<file path="src/rtl/speck_key_schedule_pkg.sv">
// Shared types and default parameters for the SPECK key-schedule block.
package speck_key_schedule_pkg;

  // Controller states; the encodings are visible on the debug state output.
  typedef enum logic [1:0] {
    KS_IDLE   = 2'd0,
    KS_LOAD   = 2'd1,
    KS_STREAM = 2'd2
  } ks_state_e;

  // Speck32/64 defaults.
  localparam int KS_WORD_W    = 16;
  localparam int KS_KEY_WORDS = 4;
  localparam int KS_ROUNDS    = 22;
  localparam int KS_ALPHA     = 7;
  localparam int KS_BETA      = 2;

endpackage

</file>
<file path="src/rtl/speck_key_schedule_if.sv">
// Subkey stream bundle: valid/ready handshake plus round index and last flag.
interface speck_key_schedule_if
  import speck_key_schedule_pkg::*;
#(
  parameter int WORD_W = KS_WORD_W,
  parameter int ROUNDS = KS_ROUNDS
) ();

  localparam int IDX_W = $clog2(ROUNDS);

  logic [WORD_W-1:0] subkey;
  logic              subkey_valid;
  logic              subkey_ready;
  logic [IDX_W-1:0]  round_idx;
  logic              last;

  modport master (
    output subkey, subkey_valid, round_idx, last,
    input  subkey_ready
  );

  modport slave (
    input  subkey, subkey_valid, round_idx, last,
    output subkey_ready
  );

endinterface

</file>
<file path="src/rtl/speck_ks_step.sv">
// One SPECK key-schedule step, purely combinational:
//   nl = (k + ROR(l0, ALPHA)) ^ idx ;  nk = ROL(k, BETA) ^ nl
module speck_ks_step
  import speck_key_schedule_pkg::*;
#(
  parameter int WORD_W = KS_WORD_W,
  parameter int IDX_W  = 5,
  parameter int ALPHA  = KS_ALPHA,
  parameter int BETA   = KS_BETA
) (
  input  logic [WORD_W-1:0] k_i,
  input  logic [WORD_W-1:0] l0_i,
  input  logic [IDX_W-1:0]  idx_i,
  output logic [WORD_W-1:0] nl_o,
  output logic [WORD_W-1:0] nk_o
);

  logic [WORD_W-1:0] l_ror;
  logic [WORD_W-1:0] k_rol;

  assign l_ror = (l0_i >> ALPHA) | (l0_i << (WORD_W - ALPHA));
  assign k_rol = (k_i << BETA) | (k_i >> (WORD_W - BETA));
  // Sum wraps modulo 2^WORD_W; the round index is zero-extended before the XOR.
  assign nl_o  = (k_i + l_ror) ^ WORD_W'(idx_i);
  assign nk_o  = k_rol ^ nl_o;

endmodule

</file>
<file path="src/rtl/speck_key_schedule.sv">
// SPECK key schedule: expands a stored master key into ROUNDS subkeys that
// stream out in round order over a valid/ready handshake.
// Optional macro KEY_CACHE_EN adds a ROUNDS-entry subkey cache with a
// registered random-access read port (for reverse-order decrypt use).
module speck_key_schedule
  import speck_key_schedule_pkg::*;
#(
  parameter int  WORD_W    = KS_WORD_W,
  parameter int  KEY_WORDS = KS_KEY_WORDS,
  parameter int  ROUNDS    = KS_ROUNDS,
  parameter int  ALPHA     = KS_ALPHA,
  parameter int  BETA      = KS_BETA,
  localparam int IDX_W     = $clog2(ROUNDS)
) (
  input  logic                        clk,
  input  logic                        rst,
  input  logic [WORD_W*KEY_WORDS-1:0] key_in,
  input  logic                        key_load,
  input  logic                        restart,
  speck_key_schedule_if.master        ks_if,
  output logic                        busy,
  input  logic [IDX_W-1:0]            rd_addr,
  output logic [WORD_W-1:0]           rd_data,
  output logic                        cache_valid,
  output logic [1:0]                  state_response
);

  ks_state_e                   state_q, state_d;
  logic [WORD_W*KEY_WORDS-1:0] master_q;
  logic [WORD_W-1:0]           k_q;
  logic [WORD_W-1:0]           l_q [KEY_WORDS-1];
  logic [IDX_W-1:0]            idx_q;
  logic                        valid_q;
  logic [WORD_W-1:0]           nl, nk;
  logic                        handshake, at_last, advance, start_load;

  assign at_last    = (idx_q == IDX_W'(ROUNDS - 1));
  assign handshake  = valid_q & ks_if.subkey_ready;
  assign advance    = handshake & ~at_last;
  assign start_load = (state_q == KS_IDLE) & key_load;

  speck_ks_step #(
    .WORD_W (WORD_W),
    .IDX_W  (IDX_W),
    .ALPHA  (ALPHA),
    .BETA   (BETA)
  ) u_step (
    .k_i   (k_q),
    .l0_i  (l_q[0]),
    .idx_i (idx_q),
    .nl_o  (nl),
    .nk_o  (nk)
  );

  // Next-state logic: key_load and restart are only looked at in IDLE.
  always_comb begin
    state_d = state_q;
    unique case (state_q)
      KS_IDLE:   if (key_load || restart) state_d = KS_LOAD;
      KS_LOAD:   state_d = KS_STREAM;
      KS_STREAM: if (handshake && at_last) state_d = KS_IDLE;
      default:   state_d = KS_IDLE;
    endcase
  end

  // State register.
  always_ff @(posedge clk or posedge rst) begin
    if (rst) state_q <= KS_IDLE;
    else     state_q <= state_d;
  end

  // Master key is captured only by a key_load seen in IDLE; restart reuses it.
  always_ff @(posedge clk or posedge rst) begin
    if (rst)             master_q <= '0;
    else if (start_load) master_q <= key_in;
  end

  // k word, round index and valid flag; everything holds while ready is low.
  always_ff @(posedge clk or posedge rst) begin
    if (rst) begin
      k_q     <= '0;
      idx_q   <= '0;
      valid_q <= 1'b0;
    end else begin
      case (state_q)
        KS_LOAD: begin
          k_q     <= master_q[WORD_W-1:0];
          idx_q   <= '0;
          valid_q <= 1'b1;
        end
        KS_STREAM: begin
          if (handshake && at_last) begin
            valid_q <= 1'b0;
          end else if (advance) begin
            k_q   <= nk;
            idx_q <= idx_q + 1'b1;
          end
        end
        default: ;
      endcase
    end
  end

  // l words form a shift queue: each step drops l[0] and appends the new l.
  generate
    for (genvar gi = 0; gi < KEY_WORDS - 1; gi++) begin : g_l
      if (gi == KEY_WORDS - 2) begin : g_tail
        // Tail word receives the freshly computed l.
        always_ff @(posedge clk or posedge rst) begin
          if (rst)                     l_q[gi] <= '0;
          else if (state_q == KS_LOAD) l_q[gi] <= master_q[WORD_W*(gi+1) +: WORD_W];
          else if (advance)            l_q[gi] <= nl;
        end
      end else begin : g_body
        // Body words shift down one place per step.
        always_ff @(posedge clk or posedge rst) begin
          if (rst)                     l_q[gi] <= '0;
          else if (state_q == KS_LOAD) l_q[gi] <= master_q[WORD_W*(gi+1) +: WORD_W];
          else if (advance)            l_q[gi] <= l_q[gi+1];
        end
      end
    end
  endgenerate

  assign ks_if.subkey       = k_q;
  assign ks_if.subkey_valid = valid_q;
  assign ks_if.round_idx    = idx_q;
  assign ks_if.last         = valid_q & at_last;
  assign busy               = (state_q != KS_IDLE);
  assign state_response     = state_q;

`ifdef KEY_CACHE_EN
  logic [WORD_W-1:0] cache_q [ROUNDS];
  logic [WORD_W-1:0] rd_data_q;
  logic              cache_valid_q;

  // Cache write: the subkey at round_idx is stored on every accepted transfer.
  always_ff @(posedge clk) begin
    if (handshake) cache_q[idx_q] <= k_q;
  end

  // Registered read; addresses beyond the last round return zero.
  always_ff @(posedge clk or posedge rst) begin
    if (rst)                       rd_data_q <= '0;
    else if (int'(rd_addr) < ROUNDS) rd_data_q <= cache_q[rd_addr];
    else                           rd_data_q <= '0;
  end

  // Cache is complete after the final handshake; a new master key invalidates it.
  always_ff @(posedge clk or posedge rst) begin
    if (rst)                          cache_valid_q <= 1'b0;
    else if (start_load)              cache_valid_q <= 1'b0;
    else if (handshake && at_last)    cache_valid_q <= 1'b1;
  end

  assign rd_data     = rd_data_q;
  assign cache_valid = cache_valid_q;
`else
  logic unused_rd_addr;

  assign unused_rd_addr = ^rd_addr;
  assign rd_data        = '0;
  assign cache_valid    = 1'b0;
`endif

endmodule
</file>
<file path="src/flat_wrapper.sv">
// flat-port wrapper written by rule: the top's interface ports become plain ports
module speck_key_schedule_flat import speck_key_schedule_pkg::*;
#(
  parameter int  WORD_W    = KS_WORD_W,
  parameter int  KEY_WORDS = KS_KEY_WORDS,
  parameter int  ROUNDS    = KS_ROUNDS,
  parameter int  ALPHA     = KS_ALPHA,
  parameter int  BETA      = KS_BETA,
  localparam int IDX_W     = $clog2(ROUNDS)
)
  (clk, rst, key_in, key_load, restart, busy, rd_addr, rd_data, cache_valid, state_response, ks_if_subkey, ks_if_subkey_valid, ks_if_round_idx, ks_if_last, ks_if_subkey_ready);
  speck_key_schedule_if #(.WORD_W(WORD_W), .ROUNDS(ROUNDS)) ks_if_i ();
  input  logic clk;
  input  logic rst;
  input  logic [WORD_W*KEY_WORDS-1:0] key_in;
  input  logic key_load;
  input  logic restart;
  output logic busy;
  input  logic [IDX_W-1:0] rd_addr;
  output logic [WORD_W-1:0] rd_data;
  output logic cache_valid;
  output logic [1:0] state_response;
  output wire logic [$bits(ks_if_i.subkey)-1:0] ks_if_subkey;
  output wire logic [$bits(ks_if_i.subkey_valid)-1:0] ks_if_subkey_valid;
  output wire logic [$bits(ks_if_i.round_idx)-1:0] ks_if_round_idx;
  output wire logic [$bits(ks_if_i.last)-1:0] ks_if_last;
  input wire logic [$bits(ks_if_i.subkey_ready)-1:0] ks_if_subkey_ready;
  assign ks_if_subkey = ks_if_i.subkey;
  assign ks_if_subkey_valid = ks_if_i.subkey_valid;
  assign ks_if_round_idx = ks_if_i.round_idx;
  assign ks_if_last = ks_if_i.last;
  assign ks_if_i.subkey_ready = ks_if_subkey_ready;
  speck_key_schedule #(.WORD_W(WORD_W), .KEY_WORDS(KEY_WORDS), .ROUNDS(ROUNDS), .ALPHA(ALPHA), .BETA(BETA)) u_core (.clk(clk), .rst(rst), .key_in(key_in), .key_load(key_load), .restart(restart), .ks_if(ks_if_i), .busy(busy), .rd_addr(rd_addr), .rd_data(rd_data), .cache_valid(cache_valid), .state_response(state_response));
endmodule
</file>
<file path="config.mk">
export PLATFORM = ihp-sg13g2
export DESIGN_NAME = speck_key_schedule_flat
export DESIGN_NICKNAME = d
export VERILOG_FILES = /design/src/rtl/speck_key_schedule_pkg.sv /design/src/rtl/speck_key_schedule_if.sv /design/src/rtl/speck_ks_step.sv /design/src/rtl/speck_key_schedule.sv /design/src/flat_wrapper.sv
export SDC_FILE = /design/constraint.sdc
export NUM_CORES = 1
export LEC_CHECK = 0
export BUFFER_PORTS_ARGS = -buffer_cell sg13g2_buf_4
export CAP_MARGIN = 20
export CELL_PAD_IN_SITES_DETAIL_PLACEMENT = 1
export CELL_PAD_IN_SITES_GLOBAL_PLACEMENT = 1
export CORE_MARGIN = 20
export CORE_UTILIZATION = 42
export DETAILED_ROUTE_END_ITERATION = 8
export GPL_ROUTABILITY_DRIVEN = 0
export PLACE_DENSITY = 0.88
export SLEW_MARGIN = 20
export SYNTH_ARGS = -nofsm -noshare
export SYNTH_HDL_FRONTEND = slang
export SYNTH_SLANG_ARGS = --single-unit
</file>
<file path="constraint.sdc">
create_clock -name clk -period 2.85 [get_ports clk]
set_clock_uncertainty 0.05 [all_clocks]
set_input_delay 0.4275 -clock clk [delete_from_list [all_inputs] [get_ports clk]]
set_output_delay 0.4275 -clock clk [all_outputs]
set_load 0.02 [all_outputs]
</file>
==> impl_metrics.yaml, run 1 <==
outcome:
  status: "finished, violations left"
  violations: "max-fanout violations"
logic_synthesis:
  syn_avg_cell_area_um2: 17.7
  yosys.area_share.simple_pct: 14.9
  synth_top_cell_area_share_pct: 50.9
  postSynth.topFlopCell: "sg13g2_dfrbpq_1"
  synthesis.area_um2: 13100
  synthTopCellsByArea: "sg13g2_dfrbpq_1, sg13g2_mux2_1, sg13g2_o21ai_1, sg13g2_a21oi_1, sg13g2_xnor2_1"
  most_frequent_cell_after_synthesis: "sg13g2_dfrbpq_1"
  main_combinational_cell_family_by_area_after_synthesis: "simple AND/OR/NAND/NOR gates"
  synth_area_leader_cell: "sg13g2_dfrbpq_1"
  synthesized_instance_count: 739
  yosysWarnings: 1
  ys_ff_latch: 136
  synth.top_cells.by_count: "sg13g2_dfrbpq_1, sg13g2_o21ai_1, sg13g2_a21oi_1, sg13g2_mux2_1, sg13g2_nand2_1"
  synth-xor-area-share_pct: 5.76
  synth_compound_gate_area_share_pct: 12.6
  distinct_cells_synth: 37
  synth.area.mux_share_pct: 9.42
  ys_seq_area_share_pct: 50.9
job:
  cap_viol_max_count: 0
worst_setup_path:
  critPathMaxFanout: 6
  rr_endpoint: "u_core.l_q[13]"
  worst-endpoint-arrival_ns: 2.30
  timing.reg2reg.worst_path_depth: 10
  worst_ep_required_time_ns: 3.04
  critical-path-slowest-cell: "sg13g2_a221oi_1"
  cp_slowest_stage_delay_ns: 0.34
  critical_path.startpoint_type: "flop"
  timing.critical_path.cells: "or2_2 -> nand3_1 -> nand4_1 -> a221oi_1 -> and2_1 -> a21o_2 -> a21o_1 -> a21oi_2 -> nor3_1 -> o21ai_1"
  r2r_setup_slack_ns: 0.74
  worst_r2r_startpoint: "u_core.ks_if.subkey[1]"
  critical_path_class: "flop to flop"
  critical_path.endpoint_type: "flop"
timing:
  setup-violations-final: 0
  grt_setup_unrepaired: "false"
  max_clock_freq_mhz: 474
  worst-slew-pin-transition_ns: 0.393
  final_max_slew_viol_count: 0
  fin_ws_ns: 0.739
  post-route-period-util_pct: 74.1
  setup_tns_ns: 0
  finalHoldViolations: 0
  worst_hold_slack_after_final_layout_ns: 0.190
  final_period_minus_worst_setup_slack_ns: 2.11
  pins_over_their_fanout_limit: 1
  worst_slew_margin_rel_pct: 84.3
route:
  via_count_normalized_by_instance_count: 6.34
  route.detailed.drc: 0
  drt-wirelength-per-cell_um: 32.3
  antenna_violating_nets_left: 0
  first_pass_iters: 5
  drt_iter0_markers: 244
  route.vias.total: 5742
  wire_length_after_detailed_routing_um: 29300
placement:
  post-dp-hpwl_um: 21800
  post-place-cells: 849
  place_ws_ns: 0.748
  portBuffers: 94
cts:
  worstSkewPairLatency_ns: 0.37
  holdBufCountCts: 0
  cts.path.max_buffers: 3
  cts_resized: 0
  root_buffer: "sg13g2_buf_8"
  tritoncts: "built"
  clk_pin_slew_worst_paths_ns: 0.03
  ctsHtreeMaxLevel: 5
  cts_inserted_buffers: 49
  cts_sinks: 136
  cts_setup_buffers: 0
power:
  ir_worst_vdd_mv: 9.65
  powerDensity_nw_per_um2: 626
  p_leak_nw: 951
  p_total_mw: 9.97
die:
  io_pins: 117
  initial_core_util_pct: 42.8
  floorplan.core_area_um2: 30600
  die_x_um: 217
  floorplan.die.height_um: 217
  dieArea_um2: 46900
  tapcell.inserted: 0
  rows: 46
min_path:
  worst_hold_path.num_cells: 3
  hold_end: "u_core.state_response[0]"
  min_path_type: "input port to flop"
  hold_start: "restart"
global_route:
  grt_start_max_net_pins: 17
  grt_overflow: 0
  first_global_vias: 6113
  grt_usage_pct: 8.34
  number_of_antenna_violations_at_the_first_check_in_global_routing: 0
  first_pass_grt_wire_length_um: 44600
cells_and_area:
  antenna_cells_inserted: 0
  post_route_cells_drive_above_1_share_pct: 17.9
  final.fill_count: 1967
  design.final.nets: 974
  area_delta_synth_final_pct: 21.6
  final-instance-count-excl-fill: 906
-- cells by family after synthesis --
logic type | Yosys count
mux | 68
xor+xnor | 52
compound gates | 172
other cells | 1
buf+inv | 89
simple gates | 221
flops | 136
-- worst max-delay path by stage --
stage          slack, ns                        end                    from
2_1_floorplan       0.98  u_core.ks_if.round_idx[0]                     rst
3_3_place_gp        0.79             u_core.l_q[13]  u_core.ks_if.subkey[1]
3_5_place_dp        0.75             u_core.l_q[13]  u_core.ks_if.subkey[1]
4_1_cts             0.73             u_core.l_q[13]  u_core.ks_if.subkey[1]
5_1_grt             0.54             u_core.l_q[13]  u_core.ks_if.subkey[0]
6_report            0.74             u_core.l_q[13]  u_core.ks_if.subkey[1]
-- cell type report --
| class | count | area (µm²) | share of cell area (%) |
|---|---|---|---|
| Sequential cell | 136 | 6660 | 41.8 |
| Clock inverter | 8 | 43.5 | 0.273 |
| Inverter | 11 | 61.7 | 0.387 |
| Tie cell | 17 | 123 | 0.775 |
| Timing Repair Buffer | 172 | 1940 | 12.2 |
| Clock buffer | 49 | 1500 | 9.44 |
| Multi-Input combinational cell | 513 | 5590 | 35.1 |
-- stage by stage --
stage               utilization [%]  area [µm²]
finish                         52.0       15900
global route                   52.0       15900
global placement               46.9       14400
detailed placement             46.9       14400
CTS                            52.0       15900
floorplan                         -       13200
-- routing by layer --
metal / up-vias / wire [µm] / GRT usage, %
Metal1: 2931 / - / -
Metal2: 2728 / 16400 / 21.9
Metal3: 80 / 12100 / 12.4
Metal4: 3 / 776 / 0.131
Metal5: - / 37 / 0
-- flip-flops by register name, indices dropped and copies added (netlist names) --
register	cells
u_core.master_q	64
u_core.l_q	48
u_core.state_response	2
u_core.ks_if.subkey_valid	1
u_core.ks_if.round_idx	5
u_core.ks_if.subkey	16
-- critical path: cells and delay by family (launching register included) --
kind | cells | cell delay (ns)
simple gates | 5 | 0.86
compound gates | 5 | 0.83
flops | 1 | 0.23
-- report_power, final --
group	total, mW	internal [mW]	switching (mW)
clock network	2.38	1.67	0.704
registers	4.41	3.88	0.528
logic	3.19	1.47	1.71
total	9.97	7.02	2.95
-- cell usage in the layout (no fill, tap or decap) --
master           synthesis  layout
sg13g2_nor2_2            2       2
sg13g2_buf_4            10      94
sg13g2_and3_1            5       5
sg13g2_nand2b_1         11      11
sg13g2_nand4_1           4       4
sg13g2_buf_2             4       4
sg13g2_buf_1            56      74
sg13g2_a22oi_1           7       7
sg13g2_xor2_1           15      15
sg13g2_tielo             1      17
sg13g2_a221oi_1          6       6
sg13g2_a21oi_2           2       2
sg13g2_or2_2             3       3
sg13g2_nand3b_1         10      10
sg13g2_inv_2             0       1
sg13g2_nor2b_1           2       2
sg13g2_and4_1            2       2
sg13g2_a21o_1            8       8
sg13g2_nand3_1          12      12
sg13g2_o21ai_1          76      76
sg13g2_nor3_2            3       3
sg13g2_mux2_1           68      68
sg13g2_and4_2            1       1
sg13g2_nor4_1            4       4
sg13g2_or4_1             1       1
sg13g2_inv_1            11      18
sg13g2_and2_1           48      48
sg13g2_xnor2_1          37      37
sg13g2_or3_1             1       1
sg13g2_a21o_2            1       1
sg13g2_nor3_1            5       5
sg13g2_or2_1             5       5
sg13g2_nand2_2           2       2
sg13g2_dfrbpq_1        136     136
sg13g2_nand2_1          68      68
sg13g2_buf_8             8      33
sg13g2_buf_16            0      16
sg13g2_a21oi_1          72      72
sg13g2_nor2_1           32      32
(Power assumes the default switching activity.)
==> run 2, diff against run 1 <==
==> constraint.sdc (replaced) <==
create_clock -name clk -period 1.7 [get_ports clk]
set_clock_uncertainty 0.05 [all_clocks]
set_input_delay 0.255 -clock clk [delete_from_list [all_inputs] [get_ports clk]]
set_output_delay 0.255 -clock clk [all_outputs]
set_load 0.02 [all_outputs]
==> impl_metrics.yaml, run 2 (synthesized netlist as in run 1, its figures left out) <==
cts:
  clk_pin_slew_worst_paths_ns: 0.03
  cts_sinks: 136
  root_buffer: "sg13g2_buf_8"
  ctsHtreeMaxLevel: 5
  worstSkewPairLatency_ns: 0.38
  cts.path.max_buffers: 3
  tritoncts: "built"
  cts_inserted_buffers: 49
die:
  dieArea_um2: 46900
  floorplan.core_area_um2: 30600
  rows: 46
  die_x_um: 217
  io_pins: 117
  floorplan.die.height_um: 217
  tapcell.inserted: 0
  initial_core_util_pct: 42.8
cells_and_area:
  post-route-util_pct: 55.9
  area_delta_synth_final_pct: 30.6
  final-instance-count-excl-fill: 1012
  final.fill_count: 1936
  antenna_cells_inserted: 0
  layout_common_cells: "sg13g2_buf_1, sg13g2_dfrbpq_1, sg13g2_buf_4, sg13g2_o21ai_1, sg13g2_mux2_1"
  post_route_cells_drive_above_1_share_pct: 20.8
  design.final.nets: 1080
  regMostFlops: "u_core.master_q"
  layout.cell_area.non_filler_um2: 17100
  mostFrequentLayoutCell: "sg13g2_buf_1"
  largest_register_ff_count: 64
global_route:
  grt_start_max_net_pins: 17
  number_of_antenna_violations_at_the_first_check_in_global_routing: 0
  first_pass_grt_wire_length_um: 48000
  grt_usage_pct: 9.00
  grt_overflow: 0
  first_global_vias: 6498
worst_setup_path:
  worst_ep_required_time_ns: 1.90
  critical_path_class: "flop to flop"
  critical_path.startpoint_type: "flop"
  critPathMaxFanout: 4
  worst-endpoint-arrival_ns: 2.04
  critical_path.endpoint_type: "flop"
  r2r_setup_slack_ns: -0.14
timing:
  final_period_minus_worst_setup_slack_ns: 1.84
  setup-violations-final: 14
  finalHoldViolations: 0
  grt_setup_unrepaired: "true"
  max_clock_freq_mhz: 544
  worst-slew-pin-transition_ns: 0.470
  pins_over_their_fanout_limit: 1
  worst_hold_slack_after_final_layout_ns: 0.0233
  setup_tns_ns: -0.986
  fin_ws_ns: -0.140
  final_max_slew_viol_count: 0
  post-route-period-util_pct: 108
  worst_slew_margin_rel_pct: 81.3
route:
  metal3RoutedLength_um: 13200
  antenna_violating_nets_left: 0
  wirelength_metal2_um: 18400
  via_count_normalized_by_instance_count: 6.33
  drt_iter0_markers: 402
  drt-wirelength-per-cell_um: 33.0
  first_pass_iters: 4
  route.detailed.drc: 0
  wire_length_after_detailed_routing_um: 33400
  route.vias.total: 6411
  metal4_wirelength_um: 1830
power:
  powerDensity_nw_per_um2: 1050
  p_leak_nw: 882
  p_total_mw: 17.9
  ir_worst_vdd_mv: 16.4
placement:
  post-place-cells: 909
  place_ws_ns: -0.0502
  placed_area_um2: 14900
  post-dp-hpwl_um: 23600
  portBuffers: 94
outcome:
  violations: "max-fanout violations, negative setup slack"
  status: "finished, violations left"
min_path:
  min_path_type: "input port to flop"
job:
  cap_viol_max_count: 0
## run 2: changes by cell type in the layout (fill, tap and decap cells not counted), moves of 9 or more
cell	change
sg13g2_dfrbpq_1	-9
sg13g2_dlygate4sd3_1	+23
sg13g2_a21oi_2	+9
sg13g2_a21oi_1	-9
sg13g2_dfrbpq_2	+9
sg13g2_buf_1	+60
sg13g2_buf_2	+18
## run 2: critical path: stages, from the launching register on
cell	delay (ns)
sg13g2_dfrbpq_2	0.19
sg13g2_or2_2	0.15
sg13g2_nand3_1	0.05
sg13g2_nand4_1	0.15
sg13g2_a221oi_1	0.25
sg13g2_and2_1	0.16
sg13g2_a21o_2	0.15
sg13g2_buf_8	0.08
sg13g2_a22oi_1	0.10
sg13g2_nor3_2	0.17
sg13g2_and3_1	0.18
sg13g2_nor4_2	0.05
## run 2: final cells by class
type	instances	area, µm²	area share, %
Clock buffer	49	1500	8.79
Clock inverter	8	43.5	0.254
Inverter	11	65.3	0.382
Multi-Input combinational cell	513	5680	33.2
Sequential cell	136	6680	39.0
Tie cell	17	123	0.721
Timing Repair Buffer	278	3020	17.7
## run 2: worst paths after layout
kind                                           from                        to  cells after the start
worst max-delay path                 u_core.l_q[40]   u_core.ks_if.subkey[14]                     11
worst min register to register  u_core.master_q[54]             u_core.l_q[6]                      2
worst max register to register       u_core.l_q[40]   u_core.ks_if.subkey[14]                     11
worst min-delay path                        restart  u_core.state_response[0]                      3
min in group asynchronous                       rst             u_core.l_q[5]                      2
max in group asynchronous                       rst            u_core.l_q[39]                      4
## run 2: report_power, final
part,switching (mW),internal (mW)
clock,1.21,2.80
sequential,0.756,6.53
combinational,3.60,3.04
total,5.57,12.4
## run 2: repair_timing
| action | CTS | global route |
|---|---|---|
| setup buffers | 16 | 19 |
| endpoints found under the hold margin | 1 | 22 |
| pin swaps | 25 | 43 |
| setup endpoints to repair | 14 | 20 |
| resized for setup | 10 | 23 |
| hold buffers | 1 | 22 |
## run 2: layer usage
layer	global-route usage [%]	part of all wire, %	vias to the layer above
Metal5	0	0.16	-
Metal4	0.159	5.5	8
Metal2	23.8	55	3022
Metal3	13.3	39	236
Metal1	-	-	3145
==> run 3, diff against run 2 <==
--- a/config.mk
+++ b/config.mk
@@ -6,14 +6,13 @@
 export NUM_CORES = 1
 export LEC_CHECK = 0
 export BUFFER_PORTS_ARGS = -buffer_cell sg13g2_buf_4
-export CAP_MARGIN = 20
 export CELL_PAD_IN_SITES_DETAIL_PLACEMENT = 1
 export CELL_PAD_IN_SITES_GLOBAL_PLACEMENT = 1
 export CORE_MARGIN = 20
-export CORE_UTILIZATION = 42
+export CORE_UTILIZATION = 50
 export DETAILED_ROUTE_END_ITERATION = 8
 export GPL_ROUTABILITY_DRIVEN = 0
-export PLACE_DENSITY = 0.88
+export PLACE_DENSITY = 0.95
 export SLEW_MARGIN = 20
 export SYNTH_ARGS = -nofsm -noshare
 export SYNTH_HDL_FRONTEND = slang
==> constraint.sdc (replaced) <==
create_clock -name clk -period 2.12 [get_ports clk]
set_clock_uncertainty 0.05 [all_clocks]
set_input_delay 0.318 -clock clk [delete_from_list [all_inputs] [get_ports clk]]
set_output_delay 0.318 -clock clk [all_outputs]
set_load 0.01 [all_outputs]
==> impl_metrics.yaml, run 3 (synthesized netlist as in run 1, its figures left out) <==
cells_and_area:
  mostFrequentLayoutCell: "sg13g2_dfrbpq_1"
  antenna_cells_inserted: 0
  layout_common_cells: "sg13g2_dfrbpq_1, sg13g2_buf_4, sg13g2_buf_1, sg13g2_o21ai_1, sg13g2_a21oi_1"
  layout.cell_area.non_filler_um2: 16100
  regMostFlops: "u_core.master_q"
  design.final.nets: 991
  post_route_cells_drive_above_1_share_pct: 18.9
  final.fill_count: 1566
  post-route-util_pct: 63.0
  area_delta_synth_final_pct: 23.1
  largest_register_ff_count: 64
route:
  via_count_normalized_by_instance_count: 7.04
  drt_iter0_markers: 503
  drt-wirelength-per-cell_um: 38.7
  first_pass_iters: 5
  metal3RoutedLength_um: 13400
  wire_length_after_detailed_routing_um: 35800
  route.detailed.drc: 0
  antenna_violating_nets_left: 0
  metal4_wirelength_um: 3270
  wirelength_metal2_um: 19100
  route.vias.total: 6495
timing:
  grt_setup_unrepaired: "false"
  worst-slew-pin-transition_ns: 0.636
  worst_hold_slack_after_final_layout_ns: 0.0907
  setup_tns_ns: 0
  max_clock_freq_mhz: 490
  worst_slew_margin_rel_pct: 74.6
  post-route-period-util_pct: 96.3
  final_max_slew_viol_count: 0
  pins_over_their_fanout_limit: 1
  final_period_minus_worst_setup_slack_ns: 2.04
  finalHoldViolations: 0
  setup-violations-final: 0
  fin_ws_ns: 0.0789
cts:
  tritoncts: "built"
  holdBufCountCts: 0
  ctsHtreeMaxLevel: 5
  worstSkewPairLatency_ns: 0.37
  root_buffer: "sg13g2_buf_8"
  cts.path.max_buffers: 3
  clk_pin_slew_worst_paths_ns: 0.03
  cts_sinks: 136
  cts_inserted_buffers: 49
placement:
  place_ws_ns: 0.135
  post-dp-hpwl_um: 24600
  portBuffers: 94
  placed_area_um2: 14600
global_route:
  first_global_vias: 6653
  grt_usage_pct: 11.6
  grt_overflow: 0
  number_of_antenna_violations_at_the_first_check_in_global_routing: 0
  global_route.peak_usage_layer: "Metal2"
  grt_start_max_net_pins: 17
  first_pass_grt_wire_length_um: 53400
  gr-usage-metal3_pct: 15.2
  gr-usage-metal2_pct: 31.4
  grt.metal4_usage_pct: 1.87
die:
  floorplan.core_area_um2: 25600
  dieArea_um2: 40700
  rows: 42
  initial_core_util_pct: 51.2
  die_x_um: 202
  tapcell.inserted: 0
  floorplan.die.height_um: 202
  io_pins: 117
worst_setup_path:
  critical_path_class: "flop to flop"
  worst_ep_required_time_ns: 2.30
  critical_path.startpoint_type: "flop"
  critical_path.endpoint_type: "flop"
  critPathMaxFanout: 6
  worst-endpoint-arrival_ns: 2.22
outcome:
  status: "finished, violations left"
  violations: "max-fanout violations"
power:
  relative_contribution_of_combinational_cells_to_total_power_pct: 33.9
  powerDensity_nw_per_um2: 865
  power.share.switching_pct: 31.6
  ir_worst_vdd_mv: 10.3
  power.internal_mw: 9.54
  pwr-share-seq_pct: 42.7
  netSwitchingPower_mw: 4.41
  p_leak_nw: 623
  power.share.clock_pct: 23.4
min_path:
  min_path_type: "input port to flop"
job:
  cap_viol_max_count: 0
[run 3: final timing paths]
check                               startpoint                   to  slack (ns)  cells after the start
max                             u_core.l_q[39]       u_core.l_q[13]        0.08                     11
min                                 key_in[53]  u_core.master_q[53]        0.09                      2
max reg2reg                     u_core.l_q[39]       u_core.l_q[13]        0.08                     11
min reg2reg                u_core.master_q[53]        u_core.l_q[5]        0.24                      2
max in group asynchronous                  rst  u_core.master_q[20]        1.16                      5
min in group asynchronous                  rst       u_core.l_q[46]        0.30                      3
[run 3: power groups by stage]
stage	combinational [mW]	sequential [mW]	clock, mW
final	4.73	5.96	3.26
after global placement	4.10	5.86	0
after floorplan	3.30	5.62	0
after CTS	4.64	5.94	3.25
after global routing	5.10	6.04	3.37
after detailed placement	4.39	5.91	0
[run 3: area by class of cell]
class                           count  area, µm²  share of cell area (%)
Multi-Input combinational cell    513       5600                    34.7
Sequential cell                   136       6660                    41.3
Clock buffer                       49       1500                    9.33
Clock inverter                      8       43.5                   0.270
Timing Repair Buffer              189       2130                    13.2
Inverter                           11       61.7                   0.383
Tie cell                           17        123                   0.765
[run 3: per-layer routing]
layer | share of wire [%] | up-vias
Metal1 | - | 2960
Metal2 | 53 | 3164
Metal3 | 37 | 367
Metal4 | 9.2 | 4
Metal5 | 0.011 | -
[run 3: timing repair]
item,in CTS,in global routing
hold endpoints to repair,0,0
setup buffers,0,1
gates resized for setup,0,2
setup endpoints to repair,0,4
[run 3: worst max-delay path, stage by stage, from the launching register on]
cell,delay (ns)
sg13g2_dfrbpq_1,0.23
sg13g2_and2_1,0.17
sg13g2_nand3_1,0.13
sg13g2_nand4_1,0.09
sg13g2_buf_1,0.14
sg13g2_nand4_1,0.14
sg13g2_a21o_1,0.19
sg13g2_a21o_2,0.20
sg13g2_a21o_1,0.19
sg13g2_and3_1,0.13
sg13g2_nor3_2,0.13
sg13g2_o21ai_1,0.13
[run 3: stage by stage]
step,power (mW),cells
after floorplan,8.91,755
after global placement,9.95,865
after detailed placement,10.3,865
after CTS,13.8,922
after global routing,14.5,923
final,13.9,923
